==> src/rtl/lcd_pkg.sv <==
// Shared definitions for the LCD init/stream sequencer: ROM op codes, FSM
// states, the RAMWR command and the panel init table contents.
package lcd_pkg;

    typedef enum logic [1:0] {
        OP_CMD   = 2'b00,
        OP_DATA  = 2'b01,
        OP_DELAY = 2'b10,
        OP_END   = 2'b11
    } op_t;

    typedef struct packed {
        op_t        op;
        logic [7:0] arg;
    } rom_entry_t;

    typedef enum logic [3:0] {
        ST_RST_LOW,
        ST_RST_WAIT,
        ST_FETCH,
        ST_SEND,
        ST_WAIT_SPI,
        ST_DELAY,
        ST_STREAM,
        ST_PIX_CMD,
        ST_PIX_HI,
        ST_PIX_LO
    } state_t;

    localparam logic [7:0] RAMWR = 8'h2C;

    // Sleep-out, settle, pixel format data byte, then stream.
    function automatic rom_entry_t init_entry(input logic [31:0] idx);
        rom_entry_t e;
        case (idx)
            32'd0:   e = '{op: OP_CMD,   arg: 8'h11};
            32'd1:   e = '{op: OP_DELAY, arg: 8'd3};
            32'd2:   e = '{op: OP_DATA,  arg: 8'h55};
            default: e = '{op: OP_END,   arg: 8'h00};
        endcase
        return e;
    endfunction

endpackage

==> src/rtl/lcd_init_rom.sv <==
// Panel init table with a registered (one-cycle latency) read port.
module lcd_init_rom
    import lcd_pkg::*;
#(
    parameter int unsigned ROM_DEPTH = 64,
    parameter int unsigned AW        = $clog2(ROM_DEPTH)
) (
    input  logic          clk,
    input  logic [AW-1:0] addr,
    output logic [9:0]    entry
);

    always_ff @(posedge clk) begin
        entry <= init_entry(32'(addr));
    end

endmodule

==> src/rtl/lcd_sequencer.sv <==
// Drives panel reset, plays the init ROM over a byte-wide SPI sender, then
// streams RGB565 pixels as two data bytes (RAMWR first on start of frame).
module lcd_sequencer
    import lcd_pkg::*;
#(
    parameter int unsigned RST_LOW_CYCLES  = 2700,
    parameter int unsigned RST_WAIT_CYCLES = 3240000,
    parameter int unsigned DELAY_UNIT      = 27000,
    parameter int unsigned ROM_DEPTH       = 64
) (
    input  logic        clk,
    input  logic        rst,
    output logic [7:0]  spi_byte,
    output logic        spi_enable,
    input  logic        spi_ready,
    input  logic        spi_busy,
    output logic        lcd_dc,
    output logic        lcd_cs,
    output logic        lcd_rst,
    input  logic [15:0] pix_data,
    input  logic        pix_sof,
    input  logic        pix_valid,
    output logic        pix_ready,
    output logic        init_done
);

    localparam int unsigned AW = $clog2(ROM_DEPTH);
    localparam logic [AW-1:0] LAST_ADDR = AW'(ROM_DEPTH - 1);

    state_t        state;
    state_t        ret_state;
    logic [31:0]   cnt;
    logic [31:0]   dly_target;
    logic [AW-1:0] addr;
    logic          fetch_wait;
    logic [9:0]    rom_q;
    rom_entry_t    entry;
    logic [15:0]   pix_q;

    lcd_init_rom #(
        .ROM_DEPTH (ROM_DEPTH),
        .AW        (AW)
    ) u_rom (
        .clk   (clk),
        .addr  (addr),
        .entry (rom_q)
    );

    assign entry     = rom_entry_t'(rom_q);
    assign pix_ready = (state == ST_STREAM);

    always_ff @(posedge clk) begin
        if (rst) begin
            state      <= ST_RST_LOW;
            ret_state  <= ST_FETCH;
            cnt        <= '0;
            dly_target <= '0;
            addr       <= '0;
            fetch_wait <= 1'b1;
            lcd_rst    <= 1'b0;
            lcd_cs     <= 1'b1;
            lcd_dc     <= 1'b0;
            spi_enable <= 1'b0;
            spi_byte   <= '0;
            init_done  <= 1'b0;
            pix_q      <= '0;
        end else begin
            spi_enable <= 1'b0;
            case (state)
                ST_RST_LOW: begin
                    if (cnt == RST_LOW_CYCLES - 1) begin
                        cnt     <= '0;
                        lcd_rst <= 1'b1;
                        state   <= ST_RST_WAIT;
                    end else begin
                        cnt <= cnt + 32'd1;
                    end
                end

                ST_RST_WAIT: begin
                    if (cnt == RST_WAIT_CYCLES - 1) begin
                        cnt        <= '0;
                        addr       <= '0;
                        fetch_wait <= 1'b1;
                        state      <= ST_FETCH;
                    end else begin
                        cnt <= cnt + 32'd1;
                    end
                end

                // First cycle lets the registered ROM catch up with addr.
                ST_FETCH: begin
                    if (fetch_wait) begin
                        fetch_wait <= 1'b0;
                    end else if (entry.op == OP_END || addr == LAST_ADDR) begin
                        init_done <= 1'b1;
                        state     <= ST_STREAM;
                    end else if (entry.op == OP_DELAY) begin
                        cnt        <= '0;
                        dly_target <= 32'(entry.arg) * DELAY_UNIT;
                        state      <= ST_DELAY;
                    end else begin
                        spi_byte  <= entry.arg;
                        lcd_dc    <= (entry.op == OP_DATA);
                        ret_state <= ST_FETCH;
                        state     <= ST_SEND;
                    end
                end

                ST_DELAY: begin
                    if (cnt == dly_target) begin
                        cnt        <= '0;
                        addr       <= addr + AW'(1);
                        fetch_wait <= 1'b1;
                        state      <= ST_FETCH;
                    end else begin
                        cnt <= cnt + 32'd1;
                    end
                end

                ST_SEND: begin
                    if (!spi_busy) begin
                        spi_enable <= 1'b1;
                        lcd_cs     <= 1'b0;
                        state      <= ST_WAIT_SPI;
                    end
                end

                ST_WAIT_SPI: begin
                    if (spi_ready) begin
                        state <= ret_state;
                        if (ret_state == ST_FETCH) begin
                            addr       <= addr + AW'(1);
                            fetch_wait <= 1'b1;
                        end
                    end
                end

                ST_STREAM: begin
                    if (pix_valid) begin
                        pix_q <= pix_data;
                        state <= pix_sof ? ST_PIX_CMD : ST_PIX_HI;
                    end
                end

                ST_PIX_CMD: begin
                    spi_byte  <= RAMWR;
                    lcd_dc    <= 1'b0;
                    ret_state <= ST_PIX_HI;
                    state     <= ST_SEND;
                end

                ST_PIX_HI: begin
                    spi_byte  <= pix_q[15:8];
                    lcd_dc    <= 1'b1;
                    ret_state <= ST_PIX_LO;
                    state     <= ST_SEND;
                end

                ST_PIX_LO: begin
                    spi_byte  <= pix_q[7:0];
                    lcd_dc    <= 1'b1;
                    ret_state <= ST_STREAM;
                    state     <= ST_SEND;
                end

                default: state <= ST_RST_LOW;
            endcase
        end
    end

endmodule
==> config.mk <==
export PLATFORM = asap7
export DESIGN_NAME = lcd_sequencer
export DESIGN_NICKNAME = d
export VERILOG_FILES = /design/src/rtl/lcd_pkg.sv /design/src/rtl/lcd_init_rom.sv /design/src/rtl/lcd_sequencer.sv
export SDC_FILE = /design/constraint.sdc
export NUM_CORES = 1
export LEC_CHECK = 0
export BUFFER_PORTS_ARGS = -buffer_cell BUFx2_ASAP7_75t_R
export CORE_UTILIZATION = 43
export CORNER = WC
export DETAILED_ROUTE_END_ITERATION = 16
export HOLD_SLACK_MARGIN = 12.0
export PLACE_DENSITY = 0.67
export SYNTH_ARGS = -nofsm -noshare
export SYNTH_HDL_FRONTEND = slang
export SYNTH_SLANG_ARGS = --single-unit
==> constraint.sdc <==
# times in ps, capacitances in fF
create_clock -name clk -period 565 [get_ports clk]
set_clock_uncertainty 20 [all_clocks]
set_input_delay 84.75 -clock clk [delete_from_list [all_inputs] [get_ports clk]]
set_output_delay 84.75 -clock clk [all_outputs]
set_load 2 [all_outputs]
* Word level (Yosys, flattened, before mapping)
Cells that the tools add are included.
** Storage, ports and cells
- Flip-flop bits (word level) :: 106
- Latch bits :: 0
- RAM bits :: 0
- Memory bits (read-only) :: 0
- Output and inout bits :: 14
- Memories :: 0
** Operators by class
- Add/sub/neg operators :: 2
- $mul :: 1
- Div/mod/pow operators :: 0
- Order comparisons :: 0
- Equality and inequality tests :: 30
- Shifts and indexed selects :: 0
- Mux-type cells :: 42
- Bitwise operators :: 4
- Reductions and logical operators :: 22
** Operators with widths (count)
- 32-bit 2-to-1 mux :: 6
- 32-bit case mux with 4 select lines :: 1
- 4-bit 2-to-1 mux :: 11
- 32-bit by 1-bit adder with 32-bit output, second input constant :: 1
- 32-bit by 12-bit equality test with 1-bit output, second input constant :: 1
- 32-bit by 22-bit equality test with 1-bit output, second input constant :: 1
- 32-bit by 23-bit equality test with 1-bit output :: 1
- 4-bit case mux with 8 select lines :: 1
- 8-bit case mux with 4 select lines :: 1
- 10-bit case mux with 3 select lines :: 1
- 6-bit 2-to-1 mux :: 4
- 8-bit 2-to-1 mux :: 3
- 2-bit != test, second input constant :: 11
- 8-bit by 12-bit multiplier with 20-bit output, second input constant :: 1
- 6-bit case mux with 3 select lines :: 1
- 4-bit by 3-bit equality test with 1-bit output, second input constant :: 4
- 4-bit case mux with 4 select lines :: 1
- 4-bit AND reduction :: 4
- 4-bit by 2-bit equality test with 1-bit output, second input constant :: 3
- 4-bit nonzero test :: 3
- 5-bit AND reduction :: 2
- 4-bit equality test, second input constant :: 2
- 1-bit 2-to-1 mux :: 8
- 7-bit AND reduction :: 1
- 19 further kinds :: 28

* Depth between registers and ports, before layout
Gate-level depths: netlist of the first run.
- Depth in word-level cells :: 5
- Depth in mapped cells :: 11
- Gate-level depth less buffers :: 7

* Cells and area by module
A second synthesis of the first run with hierarchy kept.
** Second synthesis, totals
- Cells, all modules :: 892
- Area, all modules :: 109.263 um2
** Modules (own cells, without submodules)
- lcd_sequencer :: times used 1, cells each 865, area each 105.705 um2, sequential area each 27.994 um2
- lcd_init_rom :: times used 1, cells each 27, area each 3.558 um2, sequential area each 1.750 um2

* Least setup slack after synthesis of the first run
Ideal clock, no wire load.
- Path type :: flip-flop to flip-flop
- From :: register addr[0]
- To :: register cnt[4]
- Arrival time :: 514.1 ps
- Path slack :: 3.4 ps
- Cell stages (with the launch flop) :: 9
- Cells stage by stage :: DFFHQNx1 -> OR2x2 -> BUFx2 -> OA211x2 -> OA221x2 -> OA211x2 -> AOI21x1 -> BUFx6f -> AND2x4
** On the way
- Cells in the longest elaborated chain, start to end :: 4
** RTL lines
- start: declaration :: RTL line lcd_sequencer.sv:34 : logic [AW-1:0] addr;
- start signal: assignment :: RTL line lcd_sequencer.sv:113 : addr <= addr + AW'(1);
- start signal: assignment :: RTL line lcd_sequencer.sv:133 : addr <= addr + AW'(1);
- 6-bit equality test :: RTL line lcd_sequencer.sv:95 : end else if (entry.op == OP_END || addr == LAST_ADDR) begin
- 1-bit logical OR :: RTL line lcd_sequencer.sv:95
- 2-bit != test (no source line)
- 4-bit AND reduction (no source line)
- end signal: assignment :: RTL line lcd_sequencer.sv:76 : cnt <= cnt + 32'd1;
- end signal: assignment :: RTL line lcd_sequencer.sv:87 : cnt <= cnt + 32'd1;
- end signal: assignment :: RTL line lcd_sequencer.sv:117 : cnt <= cnt + 32'd1;
- end: declaration :: RTL line lcd_sequencer.sv:32 : logic [31:0] cnt;
No other way between the ends.
A chain may end at the register's enable or synchronous reset.

* Worst setup path after layout of the first run
- From :: register state[0]
- To :: register cnt[27]
** On the way
- Cells in the longest elaborated chain, start to end :: 3
** RTL lines
- start: declaration :: RTL line lcd_sequencer.sv:30 : state_t state;
- start signal: assignment :: RTL line lcd_sequencer.sv:131 : state <= ret_state;
- start signal: assignment :: RTL line lcd_sequencer.sv:142 : state <= pix_sof ? ST_PIX_CMD : ST_PIX_HI;
- 4-bit by 3-bit equality test with 1-bit output, or another cell as far along :: RTL line lcd_sequencer.sv:69 : case (state)
- 4-bit nonzero test (no source line) or 2-bit != test (tied branches)
- 4-bit AND reduction (no source line)
Several ways; a longest one is shown, not always the timed one.

==> impl_metrics.prom, run 1 <==
# TYPE chip_impl_metric gauge
chip_impl_metric{name="tightestPinTransition",unit="ps"} 137
chip_impl_metric{name="clkPwrFrac",unit=""} 0.367
chip_impl_metric{name="finalSetupViolCount",unit=""} 0
chip_impl_metric{name="vias_in_the_first_global_route",unit=""} 5359
chip_impl_metric{name="synth-adder-area-share",unit=""} 0.00397
chip_impl_metric{name="yosys.area_share.xor_xnor",unit=""} 0.0912
chip_impl_metric{name="rows",unit=""} 51
chip_impl_metric{name="synthesis.area",unit="µm²"} 84.4
chip_impl_metric{name="n_antenna_cell",unit=""} 0
chip_impl_metric{name="ys_seq_area_frac",unit=""} 0.346
chip_impl_info{name="cp-end-kind",value="flip-flop"} 1
chip_impl_metric{name="critical-path-max-stage-delay",unit="ps"} 108
chip_impl_metric{name="synth_cells",unit=""} 649
chip_impl_metric{name="power_frac_seq",unit=""} 0.589
chip_impl_metric{name="cts-root-to-sink-buffers",unit=""} 2
chip_impl_metric{name="power.combinational.fraction",unit=""} 0.045
chip_impl_metric{name="maxCapViolations",unit=""} 0
chip_impl_metric{name="power",unit="µW"} 279
chip_impl_metric{name="globalplace.congestion",unit=""} 0.573
chip_impl_metric{name="synthesis.yosys.warnings",unit=""} 1
chip_impl_metric{name="clock_sink_count",unit=""} 100
chip_impl_metric{name="initial_utilization",unit=""} 0.440
chip_impl_metric{name="cp_num_buf_inv",unit=""} 1
chip_impl_metric{name="power.internal",unit="µW"} 203
chip_impl_metric{name="register_area",unit="µm²"} 29.2
chip_impl_info{name="min_path_type",value="in -> reg"} 1
chip_impl_metric{name="io_buffer_count",unit=""} 35
chip_impl_metric{name="fillerInstances",unit=""} 927
chip_impl_metric{name="layout-drive-gt1-share",unit=""} 0.431
chip_impl_info{name="worst_path_max_delay_cell",value="DFFHQNx1_ASAP7_75t_R"} 1
chip_impl_metric{name="power.ir.vdd_worst",unit="µV"} 882
chip_impl_metric{name="mappedNetlistNets",unit=""} 672
chip_impl_metric{name="floorplan.die_area",unit="µm²"} 256
chip_impl_info{name="post-synth-top-area-cell",value="DFFHQNx1_ASAP7_75t_R"} 1
chip_impl_info{name="synth_flop_cell",value="DFFHQNx1_ASAP7_75t_R"} 1
chip_impl_metric{name="synthDistinctLibCells",unit=""} 36
chip_impl_metric{name="final.setup.worst_slack",unit="ps"} 13.3
chip_impl_metric{name="critPathArrivalTime",unit="ps"} 611
chip_impl_metric{name="final_net_count",unit=""} 717
chip_impl_metric{name="average_footprint_of_a_synthesized_cell",unit="µm²"} 0.130
chip_impl_metric{name="route.m3.wl",unit="µm"} 801
chip_impl_metric{name="drc",unit=""} 0
chip_impl_metric{name="post-place-ws",unit="ps"} 20.6
chip_impl_metric{name="die-height",unit="µm"} 16.0
chip_impl_info{name="post-synth-top-count-cell",value="DFFHQNx1_ASAP7_75t_R"} 1
chip_impl_info{name="root_buffer",value="BUFx4_ASAP7_75t_R"} 1
chip_impl_metric{name="global_route_wire_length_before_repair",unit="µm"} 2570
chip_impl_metric{name="dieWidth",unit="µm"} 16.0
chip_impl_metric{name="cts_htree_levels",unit=""} 3
chip_impl_metric{name="grtUsageTotal",unit=""} 0.0761
chip_impl_info{name="unrepaired_setup_endpoints_after_global_routing",value="no"} 1
chip_impl_info{name="crit_chain",value="BUFx2 > AND3x1 > OA221x2 > AND4x1 > AND3x1 > XNOR2x2 > AND3x1"} 1
chip_impl_metric{name="synthSimpleGateAreaFrac",unit=""} 0.279
chip_impl_metric{name="synth_compound_area_frac",unit=""} 0.188
chip_impl_metric{name="async_flop_share",unit=""} 0
chip_impl_metric{name="setup-tns-final",unit="ps"} 0
chip_impl_metric{name="top_ports",unit=""} 36
chip_impl_metric{name="sw_pwr",unit="µW"} 75.5
chip_impl_metric{name="hold_viol_final",unit=""} 0
chip_impl_metric{name="m2Wirelength",unit="µm"} 672
chip_impl_metric{name="grt_max_degree",unit=""} 26
chip_impl_info{name="combinational_family_with_the_most_area_after_synthesis",value="simple AND/OR/NAND/NOR gates"} 1
chip_impl_metric{name="clock_latency",unit="ps"} 103
chip_impl_metric{name="clk_transition_reported_paths",unit="ps"} 53
chip_impl_info{name="cp_common_cell",value="AND3x1_ASAP7_75t_R"} 1
chip_impl_metric{name="drtPass1Iterations",unit=""} 4
chip_impl_metric{name="critical_path_required",unit="ps"} 624
chip_impl_metric{name="sw_frac_of_total",unit=""} 0.270
chip_impl_metric{name="flow.area_growth_from_synthesis",unit="%"} 9.68
chip_impl_metric{name="finalMaxSlewViolations",unit=""} 0
chip_impl_metric{name="yosysTopAreaCellShare",unit=""} 0.346
chip_impl_metric{name="wl_per_cell",unit="µm"} 2.00
chip_impl_metric{name="finalWorstPathRequiredPeriod",unit="ps"} 552
chip_impl_metric{name="worst_slew_margin_relative_to_its_limit",unit=""} 0.573
chip_impl_metric{name="total_clock_buffers_created_by_cts",unit=""} 9
chip_impl_metric{name="drt-initial-drc-count",unit=""} 186
chip_impl_metric{name="wl",unit="µm"} 1600
chip_impl_info{name="synth_commonest_cells",value="DFFHQNx1_ASAP7_75t_R, INVx1_ASAP7_75t_R, BUFx2_ASAP7_75t_R, NAND2x1_ASAP7_75t_R, OA211x2_ASAP7_75t_R"} 1
chip_impl_info{name="outcome",value="finished clean"} 1
chip_impl_metric{name="synth_seq_cells",unit=""} 100
chip_impl_metric{name="m4_wirelength",unit="µm"} 93
chip_impl_info{name="synth_top_cells_by_area",value="DFFHQNx1_ASAP7_75t_R, XNOR2x2_ASAP7_75t_R, OA211x2_ASAP7_75t_R"} 1
chip_impl_metric{name="core_area",unit="µm²"} 192
chip_impl_metric{name="dr_total_vias",unit=""} 5783
chip_impl_metric{name="viasPerCell",unit=""} 7.22
chip_impl_info{name="cts_tree",value="done"} 1
chip_impl_info{name="worst_path_dominant_cell_family",value="simple AND/OR/NAND/NOR gates"} 1
chip_impl_metric{name="final_min_period_over_clock_period",unit=""} 0.977
chip_impl_info{name="timing_worst_setup_path_type",value="reg -> reg"} 1
chip_impl_info{name="setup.worst_path.start_class",value="flip-flop"} 1
chip_impl_metric{name="grt.overflow.total",unit=""} 0
chip_impl_metric{name="timing.reg2reg.setup_slack",unit="ps"} 13
chip_impl_metric{name="power.density_cell_area",unit="nW/µm²"} 3020
chip_impl_metric{name="maxClockFrequency",unit="MHz"} 1810
chip_impl_metric{name="place.detailed.hpwl",unit="µm"} 1220
chip_impl_metric{name="multi_input_comb_area",unit="µm²"} 47.4
chip_impl_metric{name="p_leak",unit="nW"} 1370
chip_impl_metric{name="post-cts-setup-buffers",unit=""} 0
chip_impl_metric{name="drt.antenna.violating_nets",unit=""} 0
chip_impl_metric{name="critical_path_peak_fanout",unit=""} 10
worst min-delay path, delay by kind of cell:
kind / cells / cell delay, ps
buffers and inverters: 2 / 49
and+or+nand+nor: 1 / 24
AOI/OAI and AO/OA: 1 / 15
cell usage in the layout, fill, tap and decap left out, types with 2 or more instances in the layout:
master / count
XNOR2x2_ASAP7_75t_R: 37
NOR2x1_ASAP7_75t_R: 31
OA211x2_ASAP7_75t_R: 49
DFFHQNx1_ASAP7_75t_R: 99
OAI21x1_ASAP7_75t_R: 10
AND4x1_ASAP7_75t_R: 22
AOI211x1_ASAP7_75t_R: 8
AOI21x1_ASAP7_75t_R: 15
OR4x1_ASAP7_75t_R: 13
NAND3x1_ASAP7_75t_R: 3
BUFx6f_ASAP7_75t_R: 3
AND2x4_ASAP7_75t_R: 20
OA21x2_ASAP7_75t_R: 20
AO21x1_ASAP7_75t_R: 22
OR2x2_ASAP7_75t_R: 17
OR3x1_ASAP7_75t_R: 25
OR5x1_ASAP7_75t_R: 12
NAND2x1_ASAP7_75t_R: 51
OA222x2_ASAP7_75t_R: 3
AO221x1_ASAP7_75t_R: 3
AND2x2_ASAP7_75t_R: 18
CKINVDCx8_ASAP7_75t_R: 2
BUFx4_ASAP7_75t_R: 9
AND3x1_ASAP7_75t_R: 25
BUFx2_ASAP7_75t_R: 96
INVx1_ASAP7_75t_R: 55
BUFx3_ASAP7_75t_R: 2
XOR2x2_ASAP7_75t_R: 11
flip-flops by register name (all words and copies together), names as in the netlist:
name,count
u_rom.entry,6
fetch_wait,1
addr,6
spi_enable,1
dly_target,18
lcd_rst,1
init_done,1
cnt,32
pix_q,16
state,4
lcd_dc,1
spi_byte,8
ret_state,4
lcd_cs,1
cells by family after synthesis:
family,after synthesis
buffers and inverters,123
AOI/OAI and AO/OA,135
xor gates and xnor gates,48
DFF,100
and+or+nand+nor,241
adders and majority gates,2
final cells by class:
type                            count  share of cell area
Clock inverter                      7              0.0213
Tap cell                          102              0.0321
Clock buffer                        9             0.00992
Inverter                           56              0.0266
Sequential cell                   100               0.315
Multi-Input combinational cell    426               0.513
Timing Repair Buffer              101              0.0822
metal layers:
layer  part of all wire  vias up  GRT usage
M7                    0        -          0
M6                    0        0          0
M5                0.023        0     0.0188
M4                0.058       47     0.0177
M3                 0.50      292      0.156
M2                 0.42     3148      0.175
M1                    -     2296          -
power groups by stage:
| stage | logic, mW | registers [mW] | clock network, mW |
|---|---|---|---|
| finish | 0.0125 | 0.164 | 0.102 |
| global route | 0.0130 | 0.165 | 0.108 |
| CTS | 0.0125 | 0.164 | 0.103 |
| detailed placement | 0.0108 | 0.172 | 0 |
| global placement | 0.0107 | 0.172 | 0 |
| floorplan | 0.00741 | 0.172 | 0 |
final timing paths:
path / startpoint / depth (start not counted) / to
setup / recovery: state[0] / 7 / cnt[27]
hold / removal: pix_sof / 4 / state[3]
setup reg to reg: state[0] / 7 / cnt[27]
hold reg to reg: init_done / 1 / init_done
per-stage QoR:
| stage | area, µm² | std cells | hold WS, ps | utilization |
|---|---|---|---|---|
| after floorplan | 84.4 | 649 | 56.3 | - |
| after global placement | 88.3 | 767 | 58.7 | 0.460 |
| after detailed placement | 88.3 | 767 | 59.3 | 0.460 |
| after CTS | 92.5 | 801 | 18.5 | 0.482 |
| after global routing | 92.6 | 801 | 13.7 | 0.482 |
| final | 92.6 | 801 | 22.1 | 0.482 |
repair_timing:
| action | CTS | global route |
|---|---|---|
| setup endpoints to repair | 0 | 3 |
| gates resized for setup | 0 | 3 |
| hold buffers | 18 | 0 |
| hold endpoints to repair | 19 | 0 |
No activity file was read; power rests on OpenSTA's default activity.
==> run 2, diff against run 1 <==
- REMOVE_ABC_BUFFERS: not set -> 1
==> impl_metrics.prom, run 2 (synthesis gave the netlist of run 1 again) <==
# TYPE chip_impl_metric gauge
chip_impl_metric{name="power.density_cell_area",unit="nW/µm²"} 2990
chip_impl_info{name="timing_worst_setup_path_type",value="reg -> reg"} 1
chip_impl_metric{name="critical_path_required",unit="ps"} 624
chip_impl_metric{name="number_of_flip_flops_in_the_largest_register",unit=""} 32
chip_impl_metric{name="final_min_period_over_clock_period",unit=""} 0.969
chip_impl_metric{name="flow.area_growth_from_synthesis",unit="%"} 9.02
chip_impl_metric{name="rows",unit=""} 51
chip_impl_metric{name="power",unit="µW"} 275
chip_impl_metric{name="post-cts-setup-buffers",unit=""} 0
chip_impl_metric{name="grt.overflow.total",unit=""} 0
chip_impl_metric{name="power.ir.vdd_worst",unit="µV"} 1030
chip_impl_metric{name="cts-root-to-sink-buffers",unit=""} 2
chip_impl_metric{name="grtUsageTotal",unit=""} 0.0753
chip_impl_metric{name="maxCapViolations",unit=""} 0
chip_impl_metric{name="finalInstanceArea",unit="µm²"} 92.0
chip_impl_metric{name="cts_htree_levels",unit=""} 3
chip_impl_metric{name="finalWorstPathRequiredPeriod",unit="ps"} 547
chip_impl_metric{name="hold_viol_final",unit=""} 0
chip_impl_metric{name="total_clock_buffers_created_by_cts",unit=""} 9
chip_impl_metric{name="drtPass1Iterations",unit=""} 5
chip_impl_metric{name="wl",unit="µm"} 1580
chip_impl_metric{name="setup-tns-final",unit="ps"} 0
chip_impl_info{name="unrepaired_setup_endpoints_after_global_routing",value="no"} 1
chip_impl_metric{name="critPathArrivalTime",unit="ps"} 606
chip_impl_metric{name="finalMaxSlewViolations",unit=""} 0
chip_impl_metric{name="layout-drive-gt1-share",unit=""} 0.427
chip_impl_info{name="mostFrequentLayoutCell",value="DFFHQNx1_ASAP7_75t_R"} 1
chip_impl_metric{name="maxClockFrequency",unit="MHz"} 1830
chip_impl_metric{name="floorplan.die_area",unit="µm²"} 256
chip_impl_metric{name="core_area",unit="µm²"} 192
chip_impl_metric{name="worst_slew_margin_relative_to_its_limit",unit=""} 0.450
chip_impl_metric{name="tightestPinTransition",unit="ps"} 176
chip_impl_metric{name="globalplace.congestion",unit=""} 0.566
chip_impl_metric{name="die-height",unit="µm"} 16.0
chip_impl_metric{name="initial_utilization",unit=""} 0.440
chip_impl_metric{name="drt.antenna.violating_nets",unit=""} 0
chip_impl_info{name="min_path_type",value="in -> reg"} 1
chip_impl_metric{name="dr_total_vias",unit=""} 5667
chip_impl_metric{name="grt_max_degree",unit=""} 33
chip_impl_metric{name="postLayoutCoreUtil",unit=""} 0.480
chip_impl_metric{name="wl_per_cell",unit="µm"} 1.98
chip_impl_metric{name="clock_sink_count",unit=""} 100
chip_impl_metric{name="critical_path_peak_fanout",unit=""} 14
chip_impl_info{name="regMostFlops",value="cnt"} 1
chip_impl_metric{name="io_buffer_count",unit=""} 35
chip_impl_metric{name="vias_in_the_first_global_route",unit=""} 5395
chip_impl_metric{name="viasPerCell",unit=""} 7.12
chip_impl_metric{name="finalSetupViolCount",unit=""} 0
chip_impl_metric{name="dieWidth",unit="µm"} 16.0
chip_impl_metric{name="top_ports",unit=""} 36
chip_impl_metric{name="p_leak",unit="nW"} 1360
chip_impl_info{name="setup.worst_path.start_class",value="flip-flop"} 1
chip_impl_info{name="root_buffer",value="BUFx4_ASAP7_75t_R"} 1
chip_impl_metric{name="final_net_count",unit=""} 712
chip_impl_info{name="top_library_cells_by_usage_in_the_layout_fill_and_taps_aside",value="DFFHQNx1_ASAP7_75t_R, BUFx2_ASAP7_75t_R, INVx1_ASAP7_75t_R"} 1
chip_impl_metric{name="clk_transition_reported_paths",unit="ps"} 53
chip_impl_metric{name="drt-initial-drc-count",unit=""} 123
chip_impl_metric{name="drc",unit=""} 0
chip_impl_info{name="top_regs",value="cnt: 32 flops, dly_target: 18 flops, pix_q: 16 flops"} 1
chip_impl_metric{name="global_route_wire_length_before_repair",unit="µm"} 2580
chip_impl_metric{name="placement.cell_area",unit="µm²"} 87.9
chip_impl_metric{name="n_antenna_cell",unit=""} 0
chip_impl_metric{name="place.detailed.hpwl",unit="µm"} 1190
chip_impl_metric{name="clock_latency",unit="ps"} 102
chip_impl_info{name="cts_tree",value="done"} 1
chip_impl_info{name="cp-end-kind",value="flip-flop"} 1
chip_impl_metric{name="post-place-ws",unit="ps"} 19.8
chip_impl_metric{name="final.setup.worst_slack",unit="ps"} 17.7
chip_impl_info{name="outcome",value="finished clean"} 1
-- run 2: routing by layer --
layer  track usage  vias to the layer above  wire, µm
M5          0.0240                        0        49
M1               -                     2286         -
M6               0                        0         0
M3           0.152                      274       780
M4          0.0165                       53       109
M7               0                        -         0
M2           0.173                     3054       638
-- run 2: critical path, cell delays in order (launching register included) --
cell	delay, ps
DFFHQNx1_ASAP7_75t_R	89
OR4x1_ASAP7_75t_R	70
OA211x2_ASAP7_75t_R	59
OA221x2_ASAP7_75t_R	73
OA211x2_ASAP7_75t_R	73
AOI21x1_ASAP7_75t_R	31
BUFx4f_ASAP7_75t_R	61
AND3x1_ASAP7_75t_R	46
-- run 2: final cells by class --
type,count,area [µm²]
fill,924,99.8
multi-input combinational,426,47.5
sequential,100,29.2
timing repair buffer,96,7.22
tap,102,2.97
inverter,56,2.46
clock inverter,7,1.81
clock buffer,9,0.919
-- run 2: timing repair --
action	CTS	global route
hold buffers	18	0
setup endpoints to repair	0	6
resized for setup	0	3
endpoints found under the hold margin	19	0
-- run 2: final timing paths --
| kind | from | endpoint | slack (ps) | depth (start not counted) |
|---|---|---|---|---|
| max | addr[4] | cnt[20] | 18 | 7 |
| min | spi_busy | spi_enable | 23 | 5 |
| max reg2reg | addr[4] | cnt[20] | 18 | 7 |
| min reg2reg | init_done | init_done | 62 | 1 |
-- run 2: power by group --
group	internal (mW)	total [mW]	switching [mW]
clock network	0.0315	0.0983	0.0668
logic	0.00535	0.0124	0.00594
registers	0.164	0.164	0.000220
-- run 2: metrics by stage --
| stage | cells | hold WS [ps] |
|---|---|---|
| finish | 796 | 23.1 |
| CTS | 796 | 21.5 |
| floorplan | 582 | 55.1 |
| global placement | 762 | 59.6 |
| detailed placement | 762 | 61.7 |
| global route | 796 | 18.1 |
==> run 3, diff against run 2 <==
- ABC_AREA: not set -> 1
==> impl_metrics.prom, run 3 <==
# TYPE chip_impl_metric gauge
chip_impl_metric{name="worst_slew_margin_relative_to_its_limit",unit=""} 0.324
chip_impl_metric{name="number_of_flip_flops_in_the_largest_register",unit=""} 32
chip_impl_info{name="synth_top_cells_by_area",value="DFFHQNx1_ASAP7_75t_R, NOR2x1_ASAP7_75t_R, NAND2x1_ASAP7_75t_R"} 1
chip_impl_metric{name="clk_transition_reported_paths",unit="ps"} 50
chip_impl_metric{name="synth_seq_cells",unit=""} 100
chip_impl_metric{name="final_min_period_over_clock_period",unit=""} 0.958
chip_impl_metric{name="grt_max_degree",unit=""} 40
chip_impl_info{name="outcome",value="finished clean"} 1
chip_impl_info{name="regMostFlops",value="cnt"} 1
chip_impl_metric{name="postLayoutCoreUtil",unit=""} 0.478
chip_impl_metric{name="final-instance-count-excl-fill",unit=""} 932
chip_impl_info{name="mostFrequentLayoutCell",value="NOR2x1_ASAP7_75t_R"} 1
chip_impl_metric{name="dr_total_vias",unit=""} 6105
chip_impl_metric{name="tightestPinTransition",unit="ps"} 216
chip_impl_metric{name="finalWorstPathRequiredPeriod",unit="ps"} 541
chip_impl_metric{name="hold_viol_final",unit=""} 0
chip_impl_metric{name="synthesis.area",unit="µm²"} 94.8
chip_impl_info{name="post-synth-top-count-cell",value="NOR2x1_ASAP7_75t_R"} 1
chip_impl_metric{name="vias_in_the_first_global_route",unit=""} 5669
chip_impl_metric{name="critical_path_peak_fanout",unit=""} 16
chip_impl_metric{name="synthDistinctLibCells",unit=""} 37
chip_impl_metric{name="n_antenna_cell",unit=""} 0
chip_impl_metric{name="sw_frac_of_total",unit=""} 0.410
chip_impl_metric{name="maxClockFrequency",unit="MHz"} 1850
chip_impl_info{name="unrepaired_setup_endpoints_after_global_routing",value="no"} 1
chip_impl_metric{name="core_area",unit="µm²"} 216
chip_impl_info{name="critical_path.reg2reg.startpoint",value="state[1]"} 1
chip_impl_metric{name="total_clock_buffers_created_by_cts",unit=""} 9
chip_impl_metric{name="clkPwrFrac",unit=""} 0.192
chip_impl_info{name="setup.worst_path.start_class",value="flip-flop"} 1
chip_impl_metric{name="yosysTopAreaCellShare",unit=""} 0.308
chip_impl_metric{name="fillerInstances",unit=""} 1090
chip_impl_info{name="top_library_cells_by_usage_in_the_layout_fill_and_taps_aside",value="NOR2x1_ASAP7_75t_R, DFFHQNx1_ASAP7_75t_R, BUFx2_ASAP7_75t_R"} 1
chip_impl_metric{name="initial_utilization",unit=""} 0.440
chip_impl_metric{name="drtPass1Iterations",unit=""} 4
chip_impl_info{name="synth_commonest_cells",value="NOR2x1_ASAP7_75t_R, DFFHQNx1_ASAP7_75t_R, INVx1_ASAP7_75t_R, NAND2x1_ASAP7_75t_R"} 1
chip_impl_metric{name="drt-initial-drc-count",unit=""} 120
chip_impl_metric{name="globalplace.congestion",unit=""} 0.551
chip_impl_info{name="min_path_type",value="in -> reg"} 1
chip_impl_info{name="startpoint_of_the_most_critical_hold_path",value="pix_sof"} 1
chip_impl_metric{name="average_footprint_of_a_synthesized_cell",unit="µm²"} 0.124
chip_impl_metric{name="post-place-ws",unit="ps"} 10.6
chip_impl_metric{name="critPathArrivalTime",unit="ps"} 600
chip_impl_metric{name="power.combinational.fraction",unit=""} 0.419
chip_impl_metric{name="place.detailed.hpwl",unit="µm"} 1320
chip_impl_metric{name="power.density_cell_area",unit="nW/µm²"} 4900
chip_impl_metric{name="wl",unit="µm"} 1670
chip_impl_metric{name="critical_path_required",unit="ps"} 623
chip_impl_metric{name="wl_per_cell",unit="µm"} 1.80
chip_impl_info{name="root_buffer",value="BUFx4_ASAP7_75t_R"} 1
chip_impl_metric{name="final_net_count",unit=""} 842
chip_impl_metric{name="ys_seq_area_frac",unit=""} 0.308
chip_impl_metric{name="cts_htree_levels",unit=""} 3
chip_impl_metric{name="synth_cells",unit=""} 765
chip_impl_info{name="top_regs",value="cnt: 32 flops, dly_target: 18 flops, pix_q: 16 flops"} 1
chip_impl_metric{name="finalMaxSlewViolations",unit=""} 0
chip_impl_metric{name="viasPerCell",unit=""} 6.55
chip_impl_info{name="cp-end-kind",value="flip-flop"} 1
chip_impl_metric{name="power",unit="µW"} 505
chip_impl_info{name="cts_tree",value="done"} 1
chip_impl_metric{name="cts-root-to-sink-buffers",unit=""} 2
chip_impl_metric{name="setup-tns-final",unit="ps"} 0
chip_impl_metric{name="drt.antenna.violating_nets",unit=""} 0
chip_impl_info{name="crit_start",value="state[1]"} 1
chip_impl_metric{name="flow.area_growth_from_synthesis",unit="%"} 8.66
chip_impl_metric{name="global_route_wire_length_before_repair",unit="µm"} 2710
chip_impl_metric{name="maxCapViolations",unit=""} 0
chip_impl_metric{name="final.setup.worst_slack",unit="ps"} 23.8
chip_impl_metric{name="grtUsageTotal",unit=""} 0.0739
chip_impl_metric{name="grt.overflow.total",unit=""} 0
chip_impl_metric{name="rows",unit=""} 54
chip_impl_metric{name="io_buffer_count",unit=""} 35
chip_impl_metric{name="power.ir.vdd_worst",unit="µV"} 1890
chip_impl_info{name="synth_flop_cell",value="DFFHQNx1_ASAP7_75t_R"} 1
chip_impl_metric{name="top_ports",unit=""} 36
chip_impl_metric{name="drc",unit=""} 0
chip_impl_metric{name="floorplan.die_area",unit="µm²"} 284
chip_impl_metric{name="numPlacedInstances",unit=""} 892
chip_impl_metric{name="clock_latency",unit="ps"} 101
chip_impl_info{name="post-synth-top-area-cell",value="DFFHQNx1_ASAP7_75t_R"} 1
chip_impl_metric{name="dieWidth",unit="µm"} 16.9
chip_impl_metric{name="die-height",unit="µm"} 16.9
chip_impl_metric{name="p_leak",unit="nW"} 1350
chip_impl_info{name="timing_worst_setup_path_type",value="reg -> reg"} 1
chip_impl_metric{name="power_frac_seq",unit=""} 0.390
chip_impl_metric{name="finalSetupViolCount",unit=""} 0
chip_impl_metric{name="async_flop_share",unit=""} 0
chip_impl_metric{name="layout-drive-gt1-share",unit=""} 0.320
chip_impl_metric{name="synthesis.yosys.warnings",unit=""} 1
chip_impl_metric{name="clock_sink_count",unit=""} 100
chip_impl_metric{name="sw_pwr",unit="µW"} 207
chip_impl_metric{name="power.internal",unit="µW"} 297
[run 3: kinds of logic after synthesis]
group / after synthesis / synth area share
compound gates: 135 / 0.159
flops: 100 / 0.308
xor+xnor: 55 / 0.0949
fa+ha+maj: 1 / 0.00215
buf+inv: 135 / 0.0859
simple gates: 339 / 0.350
[run 3: repair_timing]
action	in CTS	in global routing
hold buffers	18	0
hold endpoints to repair	18	0
setup buffers	0	6
setup endpoints to repair	0	19
resized for setup	0	4
[run 3: worst max-delay path, cell delays in order, from the launching register on]
cell	delay [ps]
DFFHQNx1_ASAP7_75t_R	99
BUFx2_ASAP7_75t_R	55
NAND2x1_ASAP7_75t_R	43
NOR2x1_ASAP7_75t_R	37
INVx1_ASAP7_75t_R	31
AOI21x1_ASAP7_75t_R	33
NAND2x2_ASAP7_75t_R	47
INVx8_ASAP7_75t_R	40
NAND2x1_ASAP7_75t_R	30
XNOR2x2_ASAP7_75t_R	58
NOR2x1_ASAP7_75t_R	15
[run 3: power by group through the flow]
| stage | Combinational (mW) | Clock [mW] | Sequential [mW] |
|---|---|---|---|
| floorplan | 0.158 | 0 | 0.209 |
| CTS | 0.206 | 0.0983 | 0.197 |
| finish | 0.211 | 0.0969 | 0.197 |
| detailed placement | 0.204 | 0 | 0.204 |
| global placement | 0.203 | 0 | 0.204 |
| global route | 0.222 | 0.102 | 0.198 |
[run 3: final timing paths]
path / end / slack (ps) / cells past startpoint
setup / recovery: cnt[31] / 24 / 10
hold / removal: state[3] / 29 / 4
setup reg to reg: cnt[31] / 24 / 10
hold reg to reg: lcd_cs / 78 / 2
[run 3: area by class of cell]
cell class	instances	area, µm²	share of cell area
clock buffer	10	1.04	0.0100
clock inverter	6	1.33	0.0129
inverter	86	3.99	0.0388
multi-input combinational	530	57.5	0.558
sequential	100	29.2	0.283
tap	108	3.15	0.0306
timing repair buffer	92	6.84	0.0664
[run 3: metal layers]
metal	vias up	global-route usage	routed length (µm)
M3	190	0.143	811
M1	2531	-	-
M4	44	0.0163	81
M2	3340	0.181	739
M6	0	0	0
M7	-	0	0
M5	0	0.0191	42
[run 3: stage by stage]
step	area [µm²]	hold WS [ps]
final	103	28.5
after global placement	98.8	75.7
after CTS	103	23.8
after floorplan	90.6	56.1
after detailed placement	98.8	77.9
after global routing	103	20.8
